This run uses the ASAP7 PDK with modified .lib files. The gates' delay, capacitance and power values were changed, so the results differ from those of the original ASAP7. The other PDK files (.lef, .gds, wire RC) are unchanged.

## src/rtl/pixel_scan_gen_if.sv

```systemverilog
// -----------------------------------------------------------------------------
// pixel_scan_gen_if
//   Control and pixel-stream bundle for pixel_scan_gen. Signal names follow
//   the generator's view: i_* enter the generator and o_* leave it.
//
//   Parameters : ADDR_W  - linear framebuffer address width
//                COORD_W - output coordinate width
//   Modports   : master - the scan generator (consumes control, sources beats)
//                slave  - the controller / pixel consumer on the other side
//
//   i_start, i_abort       scan start / abort pulses
//   i_seek_valid/addr      resume-at-address request
//   i_ready                downstream accepts the current beat
//   o_valid/x/y/addr/last  current pixel beat
//   o_frame_done           pulse after the final beat of the frame is accepted
//   o_seek_err             pulse when a seek address is out of range
//   o_busy                 generator is not idle
// -----------------------------------------------------------------------------
interface pixel_scan_gen_if #(
  parameter int ADDR_W  = 19,
  parameter int COORD_W = 16
);
  logic               i_start;
  logic               i_abort;
  logic               i_seek_valid;
  logic [ADDR_W-1:0]  i_seek_addr;
  logic               i_ready;
  logic               o_valid;
  logic [COORD_W-1:0] o_x;
  logic [COORD_W-1:0] o_y;
  logic [ADDR_W-1:0]  o_addr;
  logic               o_last;
  logic               o_frame_done;
  logic               o_seek_err;
  logic               o_busy;

  modport master (
    input  i_start, i_abort, i_seek_valid, i_seek_addr, i_ready,
    output o_valid, o_x, o_y, o_addr, o_last, o_frame_done, o_seek_err, o_busy
  );

  modport slave (
    output i_start, i_abort, i_seek_valid, i_seek_addr, i_ready,
    input  o_valid, o_x, o_y, o_addr, o_last, o_frame_done, o_seek_err, o_busy
  );
endinterface

```

## src/rtl/pixel_scan_gen.sv

```systemverilog
// -----------------------------------------------------------------------------
// pixel_scan_gen
//   Raster pixel stream generator: walks addr = x + y*WIDTH from a start pixel
//   to the last pixel of the frame under valid/ready backpressure. A seek
//   request is split into (x, y) by a restoring divider (one quotient bit per
//   cycle, ADDR_W cycles) and the scan resumes from that pixel.
//
//   Ports : i_clk    - clock, rising edge
//           i_rst_n  - asynchronous reset, active-low
//           bus      - pixel_scan_gen_if.master (control + pixel stream)
//
//   Configuration macro PIXEL_SCAN_CENTER_EN:
//     defined   - o_x/o_y are centre-origin two's complement coordinates
//                 (x - WIDTH/2, y - HEIGHT/2)
//     undefined - o_x/o_y are unsigned raster coordinates
// -----------------------------------------------------------------------------
module pixel_scan_gen #(
  parameter int WIDTH   = 800,
  parameter int HEIGHT  = 600,
  parameter int ADDR_W  = 19,
  parameter int COORD_W = 16
) (
  input  logic              i_clk,
  input  logic              i_rst_n,
  pixel_scan_gen_if.master  bus
);

  localparam int                 CNT_W      = $clog2(ADDR_W + 1);
  localparam logic [CNT_W-1:0]   LP_CNT_END = CNT_W'(ADDR_W - 1);
  localparam logic [ADDR_W-1:0]  LP_LAST    = ADDR_W'(WIDTH * HEIGHT - 1);
  // One extra bit so a frame filling the whole address space still compares.
  localparam logic [ADDR_W:0]    LP_NPIX    = (ADDR_W + 1)'(WIDTH * HEIGHT);
  localparam logic [ADDR_W:0]    LP_DIVISOR = (ADDR_W + 1)'(WIDTH);
  localparam logic [COORD_W-1:0] LP_X_MAX   = COORD_W'(WIDTH - 1);

  typedef enum logic [1:0] {ST_IDLE, ST_DIV, ST_SCAN} state_t;

  state_t             r_state, w_state_next;
  logic [COORD_W-1:0] r_x, r_y;
  logic [ADDR_W-1:0]  r_addr;
  logic [ADDR_W-1:0]  r_div;      // dividend shifting out, quotient shifting in
  logic [ADDR_W-1:0]  r_rem;
  logic [CNT_W-1:0]   r_cnt;
  logic               r_seek_err, r_frame_done;

  logic               w_start_scan, w_seek_acc, w_seek_rej, w_beat_acc, w_frame_end;
  logic               w_seek_in_range;
  logic [ADDR_W:0]    w_rem_sh;
  logic               w_q_bit;
  logic [ADDR_W-1:0]  w_rem_next, w_div_next;

  assign w_seek_in_range = {1'b0, bus.i_seek_addr} < LP_NPIX;

  // Restoring division step: bring down the next dividend bit, subtract the
  // divisor when it fits and record a 1 in the quotient.
  assign w_rem_sh   = {r_rem, r_div[ADDR_W-1]};
  assign w_q_bit    = (w_rem_sh >= LP_DIVISOR);
  assign w_rem_next = w_q_bit ? ADDR_W'(w_rem_sh - LP_DIVISOR) : ADDR_W'(w_rem_sh);
  assign w_div_next = {r_div[ADDR_W-2:0], w_q_bit};

  // NOTE: every output of this block gets a default first, so no path through
  // the case statement can leave one unassigned and infer a latch.
  always_comb begin
    w_state_next = r_state;
    w_start_scan = 1'b0;
    w_seek_acc   = 1'b0;
    w_seek_rej   = 1'b0;
    w_beat_acc   = 1'b0;
    w_frame_end  = 1'b0;
    unique case (r_state)
      ST_IDLE: begin
        if (bus.i_start) begin
          // start wins over a simultaneous seek; the seek is silently dropped
          w_state_next = ST_SCAN;
          w_start_scan = 1'b1;
        end else if (bus.i_seek_valid) begin
          if (w_seek_in_range) begin
            w_state_next = ST_DIV;
            w_seek_acc   = 1'b1;
          end else begin
            w_seek_rej   = 1'b1;
          end
        end
      end
      ST_DIV: begin
        if (bus.i_abort)              w_state_next = ST_IDLE;
        else if (r_cnt == LP_CNT_END) w_state_next = ST_SCAN;
      end
      ST_SCAN: begin
        if (bus.i_abort) begin
          w_state_next = ST_IDLE;
        end else if (bus.i_ready) begin
          w_beat_acc = 1'b1;
          if (r_addr == LP_LAST) begin
            w_state_next = ST_IDLE;
            w_frame_end  = 1'b1;
          end
        end
      end
      default: w_state_next = ST_IDLE;
    endcase
  end

  // NOTE: sequential state uses non-blocking assignments so every register
  // samples the pre-edge values, independent of statement order.
  always_ff @(posedge i_clk or negedge i_rst_n) begin
    if (!i_rst_n) r_state <= ST_IDLE;
    else          r_state <= w_state_next;
  end

  always_ff @(posedge i_clk or negedge i_rst_n) begin
    if (!i_rst_n) begin
      r_x          <= '0;
      r_y          <= '0;
      r_addr       <= '0;
      r_div        <= '0;
      r_rem        <= '0;
      r_cnt        <= '0;
      r_seek_err   <= 1'b0;
      r_frame_done <= 1'b0;
    end else begin
      r_seek_err   <= w_seek_rej;
      r_frame_done <= w_frame_end;

      if (w_start_scan) begin
        r_x    <= '0;
        r_y    <= '0;
        r_addr <= '0;
      end

      if (w_seek_acc) begin
        r_addr <= bus.i_seek_addr;
        r_div  <= bus.i_seek_addr;
        r_rem  <= '0;
        r_cnt  <= '0;
      end

      if (r_state == ST_DIV) begin
        r_div <= w_div_next;
        r_rem <= w_rem_next;
        r_cnt <= r_cnt + CNT_W'(1);
        if (w_state_next == ST_SCAN) begin
          r_x <= COORD_W'(w_rem_next);
          r_y <= COORD_W'(w_div_next);
        end
      end

      // The final beat leaves the counters parked on the last pixel.
      if (w_beat_acc && !w_frame_end) begin
        r_addr <= r_addr + ADDR_W'(1);
        if (r_x == LP_X_MAX) begin
          r_x <= '0;
          r_y <= r_y + COORD_W'(1);
        end else begin
          r_x <= r_x + COORD_W'(1);
        end
      end
    end
  end

  assign bus.o_valid      = (r_state == ST_SCAN);
  assign bus.o_busy       = (r_state != ST_IDLE);
  assign bus.o_addr       = r_addr;
  assign bus.o_last       = (r_addr == LP_LAST) && bus.o_valid;
  assign bus.o_frame_done = r_frame_done;
  assign bus.o_seek_err   = r_seek_err;

`ifdef PIXEL_SCAN_CENTER_EN
  assign bus.o_x = r_x - COORD_W'(WIDTH / 2);
  assign bus.o_y = r_y - COORD_W'(HEIGHT / 2);
`else
  assign bus.o_x = r_x;
  assign bus.o_y = r_y;
`endif

endmodule

```

## src/flat_wrapper.sv

```systemverilog
// flat-port wrapper written by rule: the top's interface ports become plain ports
module pixel_scan_gen_flat 
#(
  parameter int WIDTH   = 800,
  parameter int HEIGHT  = 600,
  parameter int ADDR_W  = 19,
  parameter int COORD_W = 16
)
  (i_clk, i_rst_n, bus_i_start, bus_i_abort, bus_i_seek_valid, bus_i_seek_addr, bus_i_ready, bus_o_valid, bus_o_x, bus_o_y, bus_o_addr, bus_o_last, bus_o_frame_done, bus_o_seek_err, bus_o_busy);
  pixel_scan_gen_if #(.ADDR_W(ADDR_W), .COORD_W(COORD_W)) bus_i ();
  input  logic i_clk;
  input  logic i_rst_n;
  input wire logic [$bits(bus_i.i_start)-1:0] bus_i_start;
  input wire logic [$bits(bus_i.i_abort)-1:0] bus_i_abort;
  input wire logic [$bits(bus_i.i_seek_valid)-1:0] bus_i_seek_valid;
  input wire logic [$bits(bus_i.i_seek_addr)-1:0] bus_i_seek_addr;
  input wire logic [$bits(bus_i.i_ready)-1:0] bus_i_ready;
  output wire logic [$bits(bus_i.o_valid)-1:0] bus_o_valid;
  output wire logic [$bits(bus_i.o_x)-1:0] bus_o_x;
  output wire logic [$bits(bus_i.o_y)-1:0] bus_o_y;
  output wire logic [$bits(bus_i.o_addr)-1:0] bus_o_addr;
  output wire logic [$bits(bus_i.o_last)-1:0] bus_o_last;
  output wire logic [$bits(bus_i.o_frame_done)-1:0] bus_o_frame_done;
  output wire logic [$bits(bus_i.o_seek_err)-1:0] bus_o_seek_err;
  output wire logic [$bits(bus_i.o_busy)-1:0] bus_o_busy;
  assign bus_i.i_start = bus_i_start;
  assign bus_i.i_abort = bus_i_abort;
  assign bus_i.i_seek_valid = bus_i_seek_valid;
  assign bus_i.i_seek_addr = bus_i_seek_addr;
  assign bus_i.i_ready = bus_i_ready;
  assign bus_o_valid = bus_i.o_valid;
  assign bus_o_x = bus_i.o_x;
  assign bus_o_y = bus_i.o_y;
  assign bus_o_addr = bus_i.o_addr;
  assign bus_o_last = bus_i.o_last;
  assign bus_o_frame_done = bus_i.o_frame_done;
  assign bus_o_seek_err = bus_i.o_seek_err;
  assign bus_o_busy = bus_i.o_busy;
  pixel_scan_gen #(.WIDTH(WIDTH), .HEIGHT(HEIGHT), .ADDR_W(ADDR_W), .COORD_W(COORD_W)) u_core (.i_clk(i_clk), .i_rst_n(i_rst_n), .bus(bus_i));
endmodule
```

## config.mk

```make
export PLATFORM = asap7
export DESIGN_NAME = pixel_scan_gen_flat
export DESIGN_NICKNAME = d
export VERILOG_FILES = /design/src/rtl/pixel_scan_gen_if.sv /design/src/rtl/pixel_scan_gen.sv /design/src/flat_wrapper.sv
export SDC_FILE = /design/constraint.sdc
export NUM_CORES = 1
export LEC_CHECK = 0
export ABC_CLOCK_PERIOD_IN_PS = 302
export BC_NLDM_LIB_FILES = /design/modified/asap7sc7p5t_AO_RVT_FF_nldm_211120.lib /design/modified/asap7sc7p5t_INVBUF_RVT_FF_nldm_220122.lib /design/modified/asap7sc7p5t_OA_RVT_FF_nldm_211120.lib /design/modified/asap7sc7p5t_SIMPLE_RVT_FF_nldm_211120.lib /design/modified/asap7sc7p5t_SEQ_RVT_FF_nldm_220123.lib
export BUFFER_PORTS_ARGS = -buffer_cell BUFx2_ASAP7_75t_R
export CORE_ASPECT_RATIO = 0.7
export CORE_MARGIN = 1
export CORE_UTILIZATION = 40
export CORNER = BC
export CTS_BUF_LIST = BUFx16f_ASAP7_75t_R
export DETAILED_ROUTE_END_ITERATION = 6
export PLACE_DENSITY = 0.63
export SLEW_MARGIN = 5
export SYNTH_ARGS = -nofsm -noshare
export SYNTH_HDL_FRONTEND = slang
export SYNTH_SLANG_ARGS = --single-unit
export TNS_END_PERCENT = 50
```

## constraint.sdc

```tcl
# times in ps, capacitances in fF
create_clock -name i_clk -period 302 [get_ports i_clk]
set_input_delay 60.4 -clock i_clk [delete_from_list [all_inputs] [get_ports i_clk]]
set_output_delay 60.4 -clock i_clk [all_outputs]
set_load 3 [all_outputs]
```

## asap7_excerpts/config.mk

```make
# From asap7/config.mk (excerpt)
# The design's config.mk overrides what is set with ?=.
export DONT_USE_CELLS          = *x1p*_ASAP7* *xp*_ASAP7*
export DONT_USE_CELLS          += SDF* ICG*
export MIN_ROUTING_LAYER       ?= M2
export MIN_CLK_ROUTING_LAYER   ?= M4
export MAX_ROUTING_LAYER       ?= M7
```

## asap7_excerpts/tech.lef

```lef
# From asap7/lef/asap7_tech_1x_201209.lef (excerpt)
LAYER M1
  TYPE ROUTING ;
  DIRECTION VERTICAL ;
  PITCH 0.036 ;
  WIDTH 0.018 ;
END M1
LAYER M2
  TYPE ROUTING ;
  DIRECTION HORIZONTAL ;
  WIDTH 0.018 ;
  PITCH 0.045 0.036 ;
END M2
LAYER M3
  TYPE ROUTING ;
  DIRECTION VERTICAL ;
  PITCH 0.036 ;
  WIDTH 0.018 ;
END M3
LAYER M4
  TYPE ROUTING ;
  DIRECTION HORIZONTAL ;
  PITCH 0.048 ;
  WIDTH 0.024 ;
END M4
LAYER M5
  TYPE ROUTING ;
  DIRECTION VERTICAL ;
  PITCH 0.048 ;
  WIDTH 0.024 ;
END M5
LAYER M6
  TYPE ROUTING ;
  DIRECTION HORIZONTAL ;
  PITCH 0.064 ;
  WIDTH 0.032 ;
END M6
LAYER M7
  TYPE ROUTING ;
  DIRECTION VERTICAL ;
  PITCH 0.064 ;
  WIDTH 0.032 ;
  TYPE ROUTING ;
  DIRECTION VERTICAL ;
END M7
# From asap7/lef/asap7sc7p5t_28_R_1x_220121a.lef (excerpt)
SITE asap7sc7p5t
  CLASS CORE ;
  SIZE 0.054 BY 0.270 ;
END asap7sc7p5t
```

## asap7_excerpts/setRC.tcl

```tcl
# From asap7/setRC.tcl (excerpt)
# Resistance in kohm and capacitance in fF, per um of wire. Final timing uses extracted values instead.
set_layer_rc -layer M2 -resistance 4.62311E-02 -capacitance 1.84542E-01
set_layer_rc -layer M3 -resistance 3.63251E-02 -capacitance 1.53955E-01
set_layer_rc -layer M4 -resistance 2.03083E-02 -capacitance 1.89434E-01
set_layer_rc -layer M5 -resistance 1.93005E-02 -capacitance 1.71593E-01
set_layer_rc -layer M6 -resistance 1.18619E-02 -capacitance 1.76146E-01
set_layer_rc -layer M7 -resistance 1.25311E-02 -capacitance 1.47030E-01
set_wire_rc -signal -resistance 3.23151E-02 -capacitance 1.73323E-01
set_wire_rc -clock -resistance 5.13971E-02 -capacitance 1.44549E-01
```

## asap7_excerpts/modified/cells.lib

```liberty
/* modified .lib: these are not the original PDK's values */
/* An excerpt, not the whole library; the values are the modified ones that the flow read. Cells:
   for some kinds of gate, the type with the most instances after synthesis of run 1. Some cells of
   the worst setup path after synthesis of run 1 are included. Some of that path's arcs have their
   delay table, with only the index points near the path's slews and loads. Where several tables fit
   an arc's edges, the slowest sets its delay; tables that set no delay on this path are left out.
   The other tables are samples, cut to their first index points. All files have the units and
   conditions of the first. Other cells, attributes and tables are omitted. */
/* /design/modified/asap7sc7p5t_AO_RVT_FF_nldm_211120.lib (modified) */
library (asap7sc7p5t_AO_RVT_FF_nldm_211120) {
  delay_model : table_lookup;
  capacitive_load_unit (1,ff);
  leakage_power_unit : "1pW";
  time_unit : "1ps";
  voltage_unit : "1V";
  nom_voltage : 0.77;
  lu_table_template (delay_template_7x7_x1) {
    variable_1 : input_net_transition;
    variable_2 : total_output_net_capacitance;
  }
  power_lut_template (power_template_7x7_x1) {
    variable_1 : input_transition_time;
    variable_2 : total_output_net_capacitance;
  }
  cell (AO21x1_ASAP7_75t_R) {
    area : 0.08748;
    leakage_power () {
      value : 57.4106;
    }
    pin (Y) {
      direction : output;
      function : "(A1 * A2) + (B)";
      internal_power () {
        related_pin : "B";
        when : "(!A1 * !A2)";
        rise_power (power_template_7x7_x1) {
          index_1 ("5, 10");
          index_2 ("0.72, 1.44, 2.88");
          values ( \
            "0.100896, 0.105643, 0.109759", \
            "0.0960514, 0.0999572, 0.104218" \
          );
        }
      }
    }
    pin (A1) {
      direction : input;
      capacitance : 0.855611;
      rise_capacitance : 0.855611;
      fall_capacitance : 0.844004;
    }
    pin (A2) {
      direction : input;
      capacitance : 0.875159;
      rise_capacitance : 0.875159;
      fall_capacitance : 0.874921;
    }
    pin (B) {
      direction : input;
      capacitance : 0.875559;
      rise_capacitance : 0.865009;
      fall_capacitance : 0.875559;
    }
  }
  cell (AOI21x1_ASAP7_75t_R) {
    area : 0.11664;
    pin (Y) {
      direction : output;
      function : "(!A1 * !B) + (!A2 * !B)";
      timing () {
        related_pin : "A2";
        timing_sense : negative_unate;
        timing_type : combinational;
        cell_rise (delay_template_7x7_x1) {
          index_1 ("5, 10, 20, 40");
          index_2 ("0.72, 1.44, 2.88");
          values ( \
            "9.24266, 11.5143, 16.0297", \
            "10.7061, 13.0086, 17.5202", \
            "12.9131, 15.5734, 20.4507", \
            "16.088, 19.3109, 24.9862" \
          );
        }
      }
    }
    pin (A1) {
      direction : input;
      capacitance : 1.71091;
      rise_capacitance : 1.68813;
      fall_capacitance : 1.71091;
    }
    pin (A2) {
      direction : input;
      capacitance : 1.50388;
      rise_capacitance : 1.5026;
      fall_capacitance : 1.50388;
    }
    pin (B) {
      direction : input;
      capacitance : 1.71344;
      rise_capacitance : 1.71344;
      fall_capacitance : 1.71;
    }
  }
}
/* /design/modified/asap7sc7p5t_INVBUF_RVT_FF_nldm_220122.lib (modified) */
library (asap7sc7p5t_INVBUF_RVT_FF_nldm_211120) {
  lu_table_template (delay_template_7x7_x1) {
    variable_1 : input_net_transition;
    variable_2 : total_output_net_capacitance;
  }
  power_lut_template (power_template_7x7_x1) {
    variable_1 : input_transition_time;
    variable_2 : total_output_net_capacitance;
  }
  cell (BUFx2_ASAP7_75t_R) {
    area : 0.0729;
    leakage_power () {
      value : 80.0203;
    }
    pin (Y) {
      direction : output;
      function : "A";
      timing () {
        related_pin : "A";
        timing_sense : positive_unate;
        timing_type : combinational;
        cell_rise (delay_template_7x7_x1) {
          index_1 ("5, 10");
          index_2 ("1.44, 2.88");
          values ( \
            "11.9347, 14.0856", \
            "13.3688, 15.5142" \
          );
        }
      }
    }
    pin (A) {
      direction : input;
      capacitance : 0.790548;
      rise_capacitance : 0.790548;
      fall_capacitance : 0.790087;
    }
  }
  cell (INVx1_ASAP7_75t_R) {
    area : 0.04374;
    leakage_power () {
      value : 22.5052;
    }
    pin (Y) {
      direction : output;
      function : "!A";
      timing () {
        related_pin : "A";
        timing_sense : negative_unate;
        timing_type : combinational;
        cell_rise (delay_template_7x7_x1) {
          index_1 ("5, 10, 20");
          index_2 ("0.72, 1.44, 2.88");
          values ( \
            "8.03097, 11.0846, 17.0642", \
            "10.3164, 13.685, 19.6376", \
            "13.5507, 18.0252, 25.0759" \
          );
        }
      }
      internal_power () {
        related_pin : "A";
        rise_power (power_template_7x7_x1) {
          index_1 ("5, 10, 20");
          index_2 ("0.72, 1.44");
          values ( \
            "0.104596, 0.107725", \
            "0.100708, 0.102591", \
            "0.102066, 0.102802" \
          );
        }
      }
    }
    pin (A) {
      direction : input;
      capacitance : 0.875156;
      rise_capacitance : 0.875108;
      fall_capacitance : 0.875156;
    }
  }
}
/* /design/modified/asap7sc7p5t_OA_RVT_FF_nldm_211120.lib (modified) */
library (asap7sc7p5t_OA_RVT_FF_nldm_211120) {
  lu_table_template (delay_template_7x7_x1) {
    variable_1 : input_net_transition;
    variable_2 : total_output_net_capacitance;
  }
  cell (OA21x2_ASAP7_75t_R) {
    area : 0.10206;
    leakage_power () {
      value : 125.497;
    }
    pin (Y) {
      direction : output;
      function : "(A1 * B) + (A2 * B)";
      timing () {
        related_pin : "A1";
        timing_sense : positive_unate;
        timing_type : combinational;
        cell_rise (delay_template_7x7_x1) {
          index_1 ("5, 10");
          index_2 ("1.44, 2.88, 5.76");
          values ( \
            "17.8315, 20.7166, 25.6586", \
            "19.4977, 22.3835, 27.3216" \
          );
        }
      }
    }
    pin (A1) {
      direction : input;
      capacitance : 0.599806;
      rise_capacitance : 0.591816;
      fall_capacitance : 0.599806;
    }
    pin (A2) {
      direction : input;
      capacitance : 0.629035;
      rise_capacitance : 0.629035;
      fall_capacitance : 0.628968;
    }
    pin (B) {
      direction : input;
      capacitance : 0.617231;
      rise_capacitance : 0.617231;
      fall_capacitance : 0.610374;
    }
  }
}
/* /design/modified/asap7sc7p5t_SIMPLE_RVT_FF_nldm_211120.lib (modified) */
library (asap7sc7p5t_SIMPLE_RVT_FF_nldm_250407) {
  lu_table_template (delay_template_7x7) {
    variable_1 : input_net_transition;
    variable_2 : total_output_net_capacitance;
  }
  cell (AND3x1_ASAP7_75t_R) {
    area : 0.08748;
    cell_leakage_power : 51.5858;
    leakage_power () {
      value : 51.5858;
    }
    pin (Y) {
      direction : output;
      function : "(A * B * C)";
      timing () {
        related_pin : "A";
        timing_sense : positive_unate;
        timing_type : combinational;
        cell_rise (delay_template_7x7) {
          index_1 ("5, 10, 20");
          index_2 ("0.72, 1.44, 2.88");
          values ( \
            "16.6758, 19.386, 24.0139", \
            "18.0052, 20.7004, 25.3211", \
            "20.6405, 23.3498, 27.985" \
          );
        }
      }
    }
    pin (A) {
      direction : input;
      capacitance : 0.653322;
      rise_capacitance : 0.652422;
      fall_capacitance : 0.653322;
    }
    pin (B) {
      direction : input;
      capacitance : 0.612447;
      rise_capacitance : 0.612447;
      fall_capacitance : 0.601276;
    }
    pin (C) {
      direction : input;
      capacitance : 0.645417;
      rise_capacitance : 0.645417;
      fall_capacitance : 0.633478;
    }
  }
  cell (NAND2x1_ASAP7_75t_R) {
    area : 0.08748;
    cell_leakage_power : 64.2601;
    leakage_power () {
      value : 64.2601;
    }
    pin (Y) {
      direction : output;
      function : "(!A) + (!B)";
      timing () {
        related_pin : "A";
        timing_sense : negative_unate;
        timing_type : combinational;
        cell_rise (delay_template_7x7) {
          index_1 ("5, 10");
          index_2 ("0.72, 1.44, 2.88");
          values ( \
            "8.22024, 10.3426, 14.4683", \
            "9.95762, 12.0927, 16.2464" \
          );
        }
      }
    }
    pin (A) {
      direction : input;
      capacitance : 1.44583;
      rise_capacitance : 1.44583;
      fall_capacitance : 1.40072;
    }
    pin (B) {
      direction : input;
      capacitance : 1.44794;
      rise_capacitance : 1.44578;
      fall_capacitance : 1.44794;
    }
  }
  cell (NOR2x1_ASAP7_75t_R) {
    area : 0.08748;
    cell_leakage_power : 27.5237;
    leakage_power () {
      value : 27.5237;
    }
    pin (Y) {
      direction : output;
      function : "(!A * !B)";
      timing () {
        related_pin : "A";
        timing_sense : negative_unate;
        timing_type : combinational;
        cell_rise (delay_template_7x7) {
          index_1 ("5, 10, 20");
          index_2 ("0.72, 1.44, 2.88");
          values ( \
            "9.6102, 12.2858, 17.519", \
            "11.3364, 14.0974, 19.3568", \
            "13.5603, 16.8522, 22.6962" \
          );
        }
      }
    }
    pin (A) {
      direction : input;
      capacitance : 1.23107;
      rise_capacitance : 1.18961;
      fall_capacitance : 1.23107;
    }
    pin (B) {
      direction : input;
      capacitance : 1.24773;
      rise_capacitance : 1.24773;
      fall_capacitance : 1.24552;
    }
  }
  cell (OR3x1_ASAP7_75t_R) {
    area : 0.08748;
    cell_leakage_power : 57.5173;
    leakage_power () {
      value : 57.5173;
    }
    pin (Y) {
      direction : output;
      function : "(A) + (B) + (C)";
    }
    pin (A) {
      direction : input;
      capacitance : 0.738675;
      rise_capacitance : 0.738675;
      fall_capacitance : 0.737288;
    }
    pin (B) {
      direction : input;
      capacitance : 0.692901;
      rise_capacitance : 0.67965;
      fall_capacitance : 0.692901;
    }
    pin (C) {
      direction : input;
      capacitance : 0.730283;
      rise_capacitance : 0.715474;
      fall_capacitance : 0.730283;
    }
  }
  cell (OR4x1_ASAP7_75t_R) {
    area : 0.10206;
    pin (Y) {
      direction : output;
      function : "(A) + (B) + (C) + (D)";
      timing () {
        related_pin : "D";
        timing_sense : positive_unate;
        timing_type : combinational;
        cell_fall (delay_template_7x7) {
          index_1 ("20, 40");
          index_2 ("1.44, 2.88, 5.76");
          values ( \
            "36.4879, 42.083, 51.4942", \
            "39.3889, 45.0647, 54.5561" \
          );
        }
      }
    }
    pin (A) {
      direction : input;
      capacitance : 0.742331;
      rise_capacitance : 0.742331;
      fall_capacitance : 0.740579;
    }
    pin (B) {
      direction : input;
      capacitance : 0.693419;
      rise_capacitance : 0.680423;
      fall_capacitance : 0.693419;
    }
    pin (C) {
      direction : input;
      capacitance : 0.691937;
      rise_capacitance : 0.677623;
      fall_capacitance : 0.691937;
    }
    pin (D) {
      direction : input;
      capacitance : 0.712401;
      rise_capacitance : 0.696837;
      fall_capacitance : 0.712401;
    }
  }
  cell (OR4x2_ASAP7_75t_R) {
    area : 0.11664;
    pin (Y) {
      direction : output;
      function : "(A) + (B) + (C) + (D)";
      timing () {
        related_pin : "A";
        timing_sense : positive_unate;
        timing_type : combinational;
        cell_fall (delay_template_7x7) {
          index_1 ("20, 40, 80");
          index_2 ("1.44, 2.88, 5.76");
          values ( \
            "37.5499, 41.4387, 47.6837", \
            "44.2455, 48.1422, 54.3413", \
            "54.7375, 58.7147, 65.0159" \
          );
        }
      }
      timing () {
        related_pin : "D";
        timing_sense : positive_unate;
        timing_type : combinational;
        cell_fall (delay_template_7x7) {
          index_1 ("10, 20, 40");
          index_2 ("2.88, 5.76");
          values ( \
            "42.4701, 48.706", \
            "44.2134, 50.4536", \
            "47.3468, 53.5931" \
          );
        }
      }
    }
    pin (A) {
      direction : input;
      capacitance : 0.742357;
      rise_capacitance : 0.742357;
      fall_capacitance : 0.74106;
    }
    pin (B) {
      direction : input;
      capacitance : 0.693786;
      rise_capacitance : 0.680568;
      fall_capacitance : 0.693786;
    }
    pin (C) {
      direction : input;
      capacitance : 0.691202;
      rise_capacitance : 0.67742;
      fall_capacitance : 0.691202;
    }
    pin (D) {
      direction : input;
      capacitance : 0.711578;
      rise_capacitance : 0.696095;
      fall_capacitance : 0.711578;
    }
  }
  cell (TIEHIx1_ASAP7_75t_R) {
    area : 0.04374;
    cell_leakage_power : 0.648635;
    leakage_power () {
      value : 0.648635;
    }
    pin (H) {
      direction : output;
      function : "1";
    }
  }
  cell (XNOR2x1_ASAP7_75t_R) {
    area : 0.17496;
    pin (Y) {
      direction : output;
      function : "(A * B) + (!A * !B)";
      timing () {
        related_pin : "B";
        timing_sense : positive_unate;
        timing_type : combinational;
        when : "A";
        cell_fall (delay_template_7x7) {
          index_1 ("20, 40");
          index_2 ("1.44, 2.88");
          values ( \
            "23.7797, 27.7042", \
            "29.1218, 33.0885" \
          );
        }
      }
    }
    pin (A) {
      direction : input;
      capacitance : 2.0679;
      rise_capacitance : 2.01299;
      fall_capacitance : 2.0679;
    }
    pin (B) {
      direction : input;
      capacitance : 2.09007;
      rise_capacitance : 2.07249;
      fall_capacitance : 2.09007;
    }
  }
  cell (XNOR2x2_ASAP7_75t_R) {
    area : 0.16038;
    cell_leakage_power : 117.317;
    leakage_power () {
      value : 117.317;
    }
    pin (Y) {
      direction : output;
      function : "(A * B) + (!A * !B)";
    }
    pin (A) {
      direction : input;
      capacitance : 1.33116;
      rise_capacitance : 1.32327;
      fall_capacitance : 1.33116;
    }
    pin (B) {
      direction : input;
      capacitance : 1.24764;
      rise_capacitance : 1.24764;
      fall_capacitance : 1.12941;
    }
  }
}
/* /design/modified/asap7sc7p5t_SEQ_RVT_FF_nldm_220123.lib (modified) */
library (asap7sc7p5t_SEQ_RVT_FF_nldm_220123) {
  lu_table_template (delay_template_7x7) {
    variable_1 : input_net_transition;
    variable_2 : total_output_net_capacitance;
  }
  power_lut_template (passive_power_template_7x1) {
    variable_1 : input_transition_time;
  }
  cell (DFFASRHQNx1_ASAP7_75t_R) {
    area : 0.37908;
    leakage_power () {
      value : 156.35;
    }
    pin (QN) {
      direction : output;
      function : "IQN";
      timing () {
        related_pin : "CLK";
        timing_sense : non_unate;
        timing_type : rising_edge;
        cell_fall (delay_template_7x7) {
          index_1 ("5, 10, 20");
          index_2 ("5.76, 11.52, 23.04");
          values ( \
            "58.6455, 74.8027, 103.645", \
            "60.2419, 76.3985, 105.216", \
            "63.1592, 79.313, 108.125" \
          );
        }
      }
    }
    pin (CLK) {
      direction : input;
      capacitance : 0.684287;
      rise_capacitance : 0.684287;
      fall_capacitance : 0.684023;
      internal_power () {
        when : "(!D * !RESETN * !SETN * !QN)";
        rise_power (passive_power_template_7x1) {
          index_1 ("5, 10, 20");
          values ( \
            "0.183975, 0.181313, 0.178735" \
          );
        }
      }
    }
    pin (D) {
      direction : input;
      capacitance : 0.847863;
      rise_capacitance : 0.847863;
      fall_capacitance : 0.843895;
    }
    pin (RESETN) {
      direction : input;
      capacitance : 1.09196;
      rise_capacitance : 1.09196;
      fall_capacitance : 1.08841;
    }
    pin (SETN) {
      direction : input;
      capacitance : 1.58367;
      rise_capacitance : 1.58047;
      fall_capacitance : 1.58367;
    }
    ff (IQN,IQNN) {
      clear : "!SETN";
      clocked_on : "CLK";
      next_state : "!D";
      preset : "!RESETN";
    }
  }
}
```

The following results are with the modified .lib, not the original.
## Cells and area after synthesis of run 1, for the excerpt's cell types

Instances and area:

| cell | count | area (um^2) |
|---|---|---|
| INVx1 | 104 | 4.549 |
| DFFASRHQNx1 | 98 | 37.150 |
| AO21x1 | 70 | 6.124 |
| AND3x1 | 47 | 4.112 |
| OR3x1 | 36 | 3.149 |
| BUFx2 | 36 | 2.624 |
| OA21x2 | 31 | 3.164 |
| NOR2x1 | 23 | 2.012 |
| NAND2x1 | 19 | 1.662 |
| OR4x1 | 11 | 1.123 |
| XNOR2x2 | 10 | 1.604 |
| AOI21x1 | 6 | 0.700 |
| OR4x2 | 2 | 0.233 |
| XNOR2x1 | 1 | 0.175 |
| TIEHIx1 | 1 | 0.044 |
| types not in the excerpt (25) | 176 | 21.272 |
| total | 671 | 89.696 |

## Cell delays on the worst setup path before layout of run 1

OpenSTA, ideal clock, no wires.

- Kind: reg2reg
- Clock arrival at the launching flip-flop: 0.0 ps

Arc by arc:

| cell | timing arc | edge in and out | input slew (ps) | output load (fF) | arc delay (ps) | output arrival (ps) |
|---|---|---|---|---|---|---|
| DFFASRHQNx1 | CLK->QN | rise->fall | 0.0 | 5.92 | 57.5 | 57.5 |
| OR4x2 | A->Y | fall->fall | 42.9 | 5.35 | 54.2 | 111.7 |
| OR5x1 | E->Y | fall->fall | 26.9 | 2.93 | 51.3 | 163.0 |
| OR4x2 | D->Y | fall->fall | 27.4 | 5.32 | 50.7 | 213.7 |
| OR4x1 | D->Y | fall->fall | 26.6 | 2.09 | 40.0 | 253.7 |
| XNOR2x1 | B->Y | fall->fall | 20.8 | 1.50 | 24.2 | 277.8 |
| AOI21x1 | A2->Y | fall->rise | 17.0 | 0.85 | 12.7 | 290.5 |

- Arrival time: 290.5 ps
- Required time: 285.8 ps
- Setup slack: -4.7 ps

The following results are with the modified .lib, not the original.
==> results of run 1 <==
[through the flow]
step,cells,utilization
2_1_floorplan,768,-
3_3_place_gp,942,0.4680
3_5_place_dp,942,0.4680
4_1_cts,961,0.4857
5_1_grt,963,0.4870
6_report,963,0.4870
[cell type report]
class	count	area (um^2)
Clock buffer	9	2.887
Clock inverter	6	0.4374
Fill cell	1203	113.5
Inverter	104	4.564
Multi-Input combinational cell	427	44.96
Sequential cell	98	37.15
Tap cell	92	2.683
Tie cell	98	4.287
Timing Repair Buffer	129	10.82
[report_power, final]
group,switching [mW],total (mW),internal [mW]
Clock,0.263,0.503,0.240
Sequential,0.119,0.434,0.315
Combinational,0.651,1.08,0.428
[worst min-delay path by stage]
| stage | startpoint | to | cells past startpoint |
|---|---|---|---|
| global route | i_rst_n | u_core.bus.o_seek_err | 1 |
| global placement | u_core.r_div[6] | u_core.r_div[7] | 1 |
| floorplan | i_rst_n | u_core.bus.o_addr[0] | 0 |
| finish | i_rst_n | u_core.bus.o_seek_err | 1 |
| CTS | i_rst_n | u_core.bus.o_seek_err | 1 |
| detailed placement | u_core.r_div[6] | u_core.r_div[7] | 1 |
[critical path: cells and delay by family (launching register included)]
family	cells	cell delay, ps
buffers and inverters	3	43
AND/OR/NAND/NOR	4	107
flip-flops	1	53
[per-layer routing]
metal | share of wire | routed length, um | track usage
M4 | 0.15 | 343 | 0.04159
M5 | 0.013 | 31 | 0.01273
M6 | 0 | 0 | 0
M2 | 0.42 | 999 | 0.2698
M7 | 0 | 0 | 0
M3 | 0.42 | 978 | 0.1566
[Yosys cell counts, types with 2 or more instances]
library cell	count	area (um^2)
OR4x1	11	1.123
NAND2x1	19	1.662
OAI21x1	12	1.400
OA21x2	31	3.164
BUFx2	36	2.624
OR2x2	19	1.662
XNOR2x2	10	1.604
AND5x1	3	0.3499
AO21x1	70	6.124
AO221x1	28	4.082
AND3x1	47	4.112
AOI21x1	6	0.6998
OR3x1	36	3.149
DFFASRHQNx1	98	37.15
OA211x2	8	0.9331
INVx1	104	4.549
AND2x2	20	1.750
OR5x1	6	0.6998
AO222x2	3	0.5249
AOI211x1	2	0.3499
AND4x1	11	1.123
NOR3x1	2	0.3208
BUFx3	5	0.4374
OR4x2	2	0.2333
OAI22x1	9	1.312
AO32x1	37	4.316
NOR2x1	23	2.012
[sequential cells by signal (all words and copies together), names as in the netlist]
register,cells
u_core.r_rem,19
u_core.r_state,2
u_core.bus.o_frame_done,1
u_core.bus.o_addr,19
u_core.r_div,19
u_core.r_cnt,5
u_core.bus.o_y,16
u_core.bus.o_x,16
u_core.bus.o_seek_err,1
[cells by family after synthesis]
| family | synth area share |
|---|---|
| AO/OA/AOI/OAI | 0.2693 |
| buffers and inverters | 0.08485 |
| flip-flops | 0.4142 |
| AND/OR/NAND/NOR | 0.2095 |
| other | 0.0004876 |
| XOR/XNOR | 0.02162 |
[cells in the final DEF, fill, tap and decap left out, drive strengths merged, types with 12 or more instances in the layout]
master     instances
AND3              47
BUF              138
AO21              70
AO32              37
DFFASRHQN         98
OR4               13
OA21              31
OR2               19
OR3               36
NOR2              23
OAI21             12
AND2              20
AO221             28
INV              110
NAND2             20
TIEHI             98
[timing repair]
item,CTS,global route
gates cloned,0,2
setup buffers,4,0
endpoints found under the setup margin,1,22
pin swaps,3,3
gates resized for setup,6,5
==> results.json, run 1 <==
{
  "overflow": 0,
  "synthArstFlopShare": 1.000,
  "globalplace.congestion": 0.5786,
  "period_needed_ps": 309.4,
  "crit_path_end_kind": "primary output",
  "grt_pass1_wl_mm": 3.480,
  "drt_iter0_markers": 308,
  "cts.sinks": 98,
  "cp_max_fo": 5,
  "dpl.hpwl_mm": 1.711,
  "max_slew_margin": 0.1460,
  "start_util": 0.4053,
  "hp-class": "primary input to asynchronous set/reset pin",
  "cts_hold_buf": 0,
  "skew_ps": 7.114,
  "vias": 7604,
  "area_growth_pct": 20.17,
  "critPathSlowestCell": "DFFASRHQNx1",
  "drc": 0,
  "synth.cell_area_um2": 89.70,
  "cts.clk_slew.worst_paths_ps": 11,
  "drt-total-wl_mm": 2.354,
  "cts_max_path_buffers": 2,
  "rsz0062_at_grt": "yes",
  "vdd_ir_drop_max_mv": 6.310,
  "hold_viol_final": 0,
  "via_per_inst": 7.896,
  "htreeDepth": 3,
  "arrival_ps": 249,
  "n_antenna_cell": 0,
  "period_share": 1.024,
  "critPathCapture": "bus_o_last",
  "io_pins": 81,
  "tightest_slew_ps": 273.3,
  "place_ws_ps": 10.71,
  "grt_use_total": 0.09698,
  "wl_per_cell_um": 2.444,
  "first_pass_iters": 4,
  "cap_viol_max_count": 0,
  "synth_flop_cell": "DFFASRHQNx1",
  "syn_inst": 671,
  "reg2reg_from": "u_core.bus.o_addr[1]",
  "setup_slack_ps": -7.393,
  "drive_gt1_frac": 0.2836,
  "grt_pass1_vias": 6300,
  "synth-seq-cells": 98,
  "p_leak_nw": 47.86,
  "antenna_left": 0,
  "critPathLaunch": "u_core.bus.o_addr[1]",
  "worstSetupPathType": "register to primary output",
  "fmax_mhz": 3232,
  "yosysWarnings": 1,
  "slew_viol_final": 0,
  "rrSetupSlack_ps": -4,
  "grt_max_degree": 98,
  "clock_latency_ps": 43,
  "final_nets": 892,
  "core.rowCount": 46,
  "ys_types": 40,
  "cpPeakStageDelay_ps": 53,
  "required_ps": 242,
  "status": "finished with violations",
  "fin_tns_setup_ps": -42.35,
  "total_power_mw": 2.016,
  "setup_viol": 15,
  "timing.rr.end": "u_core.bus.o_y[5]",
  "fin_area_um2": 107.8,
  "cts_buffers": 9,
  "crit_chain": "OR3x2 > OR4x1 > NOR3x1 > BUFx8 > NAND2x2 > INVx2 > BUFx3",
  "place_area_um2": 103.6,
  "fp.dieW_um": 19.90,
  "syn_avg_cell_area_um2": 0.1337,
  "violations": "negative setup slack",
  "clk_root_buffer_cell": "BUFx16f",
  "hold_slack_ps": 10.75,
  "crit_path_start_kind": "register",
  "portBuffers": 80,
  "cts_tree": "done",
  "power_density_nw_per_um2": 18700,
  "die_h_um": 14.53,
  "core_area_um2": 221.3,
  "die_area_um2": 289.1,
  "reg2regPathDepth": 9,
  "yosysSeqAreaShare": 0.4142
}
Power figures use the tool's default switching activity.
==> inputs of run 2 (changes only) <==
Settings changed: SKIP_CTS_REPAIR_TIMING set to 1.
The following results are with the modified .lib, not the original.
==> results.json, run 2 (same netlist as run 1, synthesis figures left out) <==
{
  "die_h_um": 14.53,
  "htreeDepth": 3,
  "fin_area_um2": 108.3,
  "start_util": 0.4053,
  "cap_viol_max_count": 0,
  "arrival_ps": 250,
  "cp_max_fo": 3,
  "most-common-layout-cells": "104 x INVx1, 98 x DFFASRHQNx1, 98 x TIEHIx1",
  "wl_m4_um": 361,
  "required_ps": 242,
  "hp-class": "primary input to asynchronous set/reset pin",
  "p_leak_nw": 48.61,
  "via_per_inst": 7.818,
  "globalplace.congestion": 0.5786,
  "cts_buffers": 9,
  "drc": 0,
  "fmax_mhz": 3225,
  "grt_max_degree": 98,
  "hold_viol_final": 0,
  "final_nets": 897,
  "drt-total-wl_mm": 2.352,
  "area_growth_pct": 20.71,
  "dr_wl_m3_um": 972,
  "io_pins": 81,
  "core.rowCount": 46,
  "cpPeakStageDelay_ps": 49,
  "vdd_ir_drop_max_mv": 6.276,
  "overflow": 0,
  "period_share": 1.027,
  "fp.dieW_um": 19.90,
  "period_needed_ps": 310.1,
  "fin_tns_setup_ps": -69.24,
  "first_pass_iters": 5,
  "post-route-util": 0.4892,
  "cts.clk_slew.worst_paths_ps": 12,
  "violations": "negative setup slack",
  "drive_gt1_frac": 0.2888,
  "portBuffers": 80,
  "vias": 7568,
  "cts.sinks": 98,
  "skew_ps": 6.563,
  "tightest_slew_ps": 279.3,
  "cts_max_path_buffers": 2,
  "dpl.hpwl_mm": 1.711,
  "grt_pass1_wl_mm": 3.465,
  "slew_viol_final": 0,
  "crit_path_start_kind": "register",
  "crit_path_end_kind": "primary output",
  "clk_root_buffer_cell": "BUFx16f",
  "m2_length_um": 987,
  "critPathSlowestCell": "OR5x1",
  "rsz0062_at_grt": "yes",
  "cts_tree": "done",
  "place_area_um2": 103.6,
  "status": "finished with violations",
  "max_slew_margin": 0.1271,
  "crit_chain": "OR5x1 > OR4x1 > NOR3x1 > BUFx8 > NAND2x2 > INVx2 > BUFx3",
  "clock_latency_ps": 43,
  "hold_slack_ps": 10.44,
  "final_common_cell": "INVx1",
  "grt_pass1_vias": 6274,
  "drt_iter0_markers": 359,
  "place_ws_ps": 10.71,
  "cp.buffers_inverters": 3,
  "setup_viol": 15,
  "setup_slack_ps": -8.106,
  "n_antenna_cell": 0,
  "grt_use_total": 0.09655,
  "wl_per_cell_um": 2.430,
  "crit_family": "simple AND/OR/NAND/NOR gates",
  "nFillCells": 1201,
  "power_density_nw_per_um2": 18650,
  "antenna_left": 0,
  "die_area_um2": 289.1,
  "core_area_um2": 221.3,
  "worstSetupPathType": "register to primary output"
}
[run 2: cell types whose count changed in the layout (fill, tap and decap cells not counted), sizes merged]
cell,delta
BUF,+5
[run 2: worst paths after layout]
path | startpoint | to | slack [ps] | cells past startpoint
min in group i_clk | bus_i_seek_addr[12] | u_core.bus.o_addr[12] | 40 | 2
max in group asynchronous | i_rst_n | u_core.r_rem[4] | 179 | 2
min | i_rst_n | u_core.bus.o_seek_err | 10 | 1
max reg2reg | u_core.bus.o_addr[3] | u_core.bus.o_y[11] | -6 | 9
max | u_core.bus.o_addr[3] | bus_o_last | -8 | 7
min reg2reg | u_core.r_div[6] | u_core.r_div[7] | 46 | 1
[run 2: cell type report]
cell class,count,area (um^2),area share
clock buffer,9,2.887,0.02666
clock inverter,6,0.4374,0.004040
inverter,104,4.564,0.04215
multi-input combinational,427,44.98,0.4154
sequential,98,37.15,0.3431
tap,92,2.683,0.02478
tie,98,4.287,0.03959
timing repair buffer,134,11.28,0.1042
[run 2: report_power, final]
group,switching [mW],total [mW],internal (mW),leakage [nW]
sequential,0.119,0.434,0.315,8.58
clock,0.263,0.502,0.240,2.90
combinational,0.652,1.08,0.431,37.1
total,1.03,2.02,0.986,48.6
[run 2: routing by layer]
metal  vias to the layer above  global-route usage  share of wire
M4                          46             0.03885           0.15
M7                           -                   0              0
M2                        4186              0.2710           0.42
M3                         623              0.1558           0.41
M5                           0             0.01273          0.013
M6                           0                   0              0
M1                        2713                   -              -
[run 2: metrics by stage]
step                total power [mW]  instances
detailed placement             1.500        942
global route                   2.090        968
CTS                            2.006        957
global placement               1.499        942
floorplan                      1.290        768
finish                         2.020        968
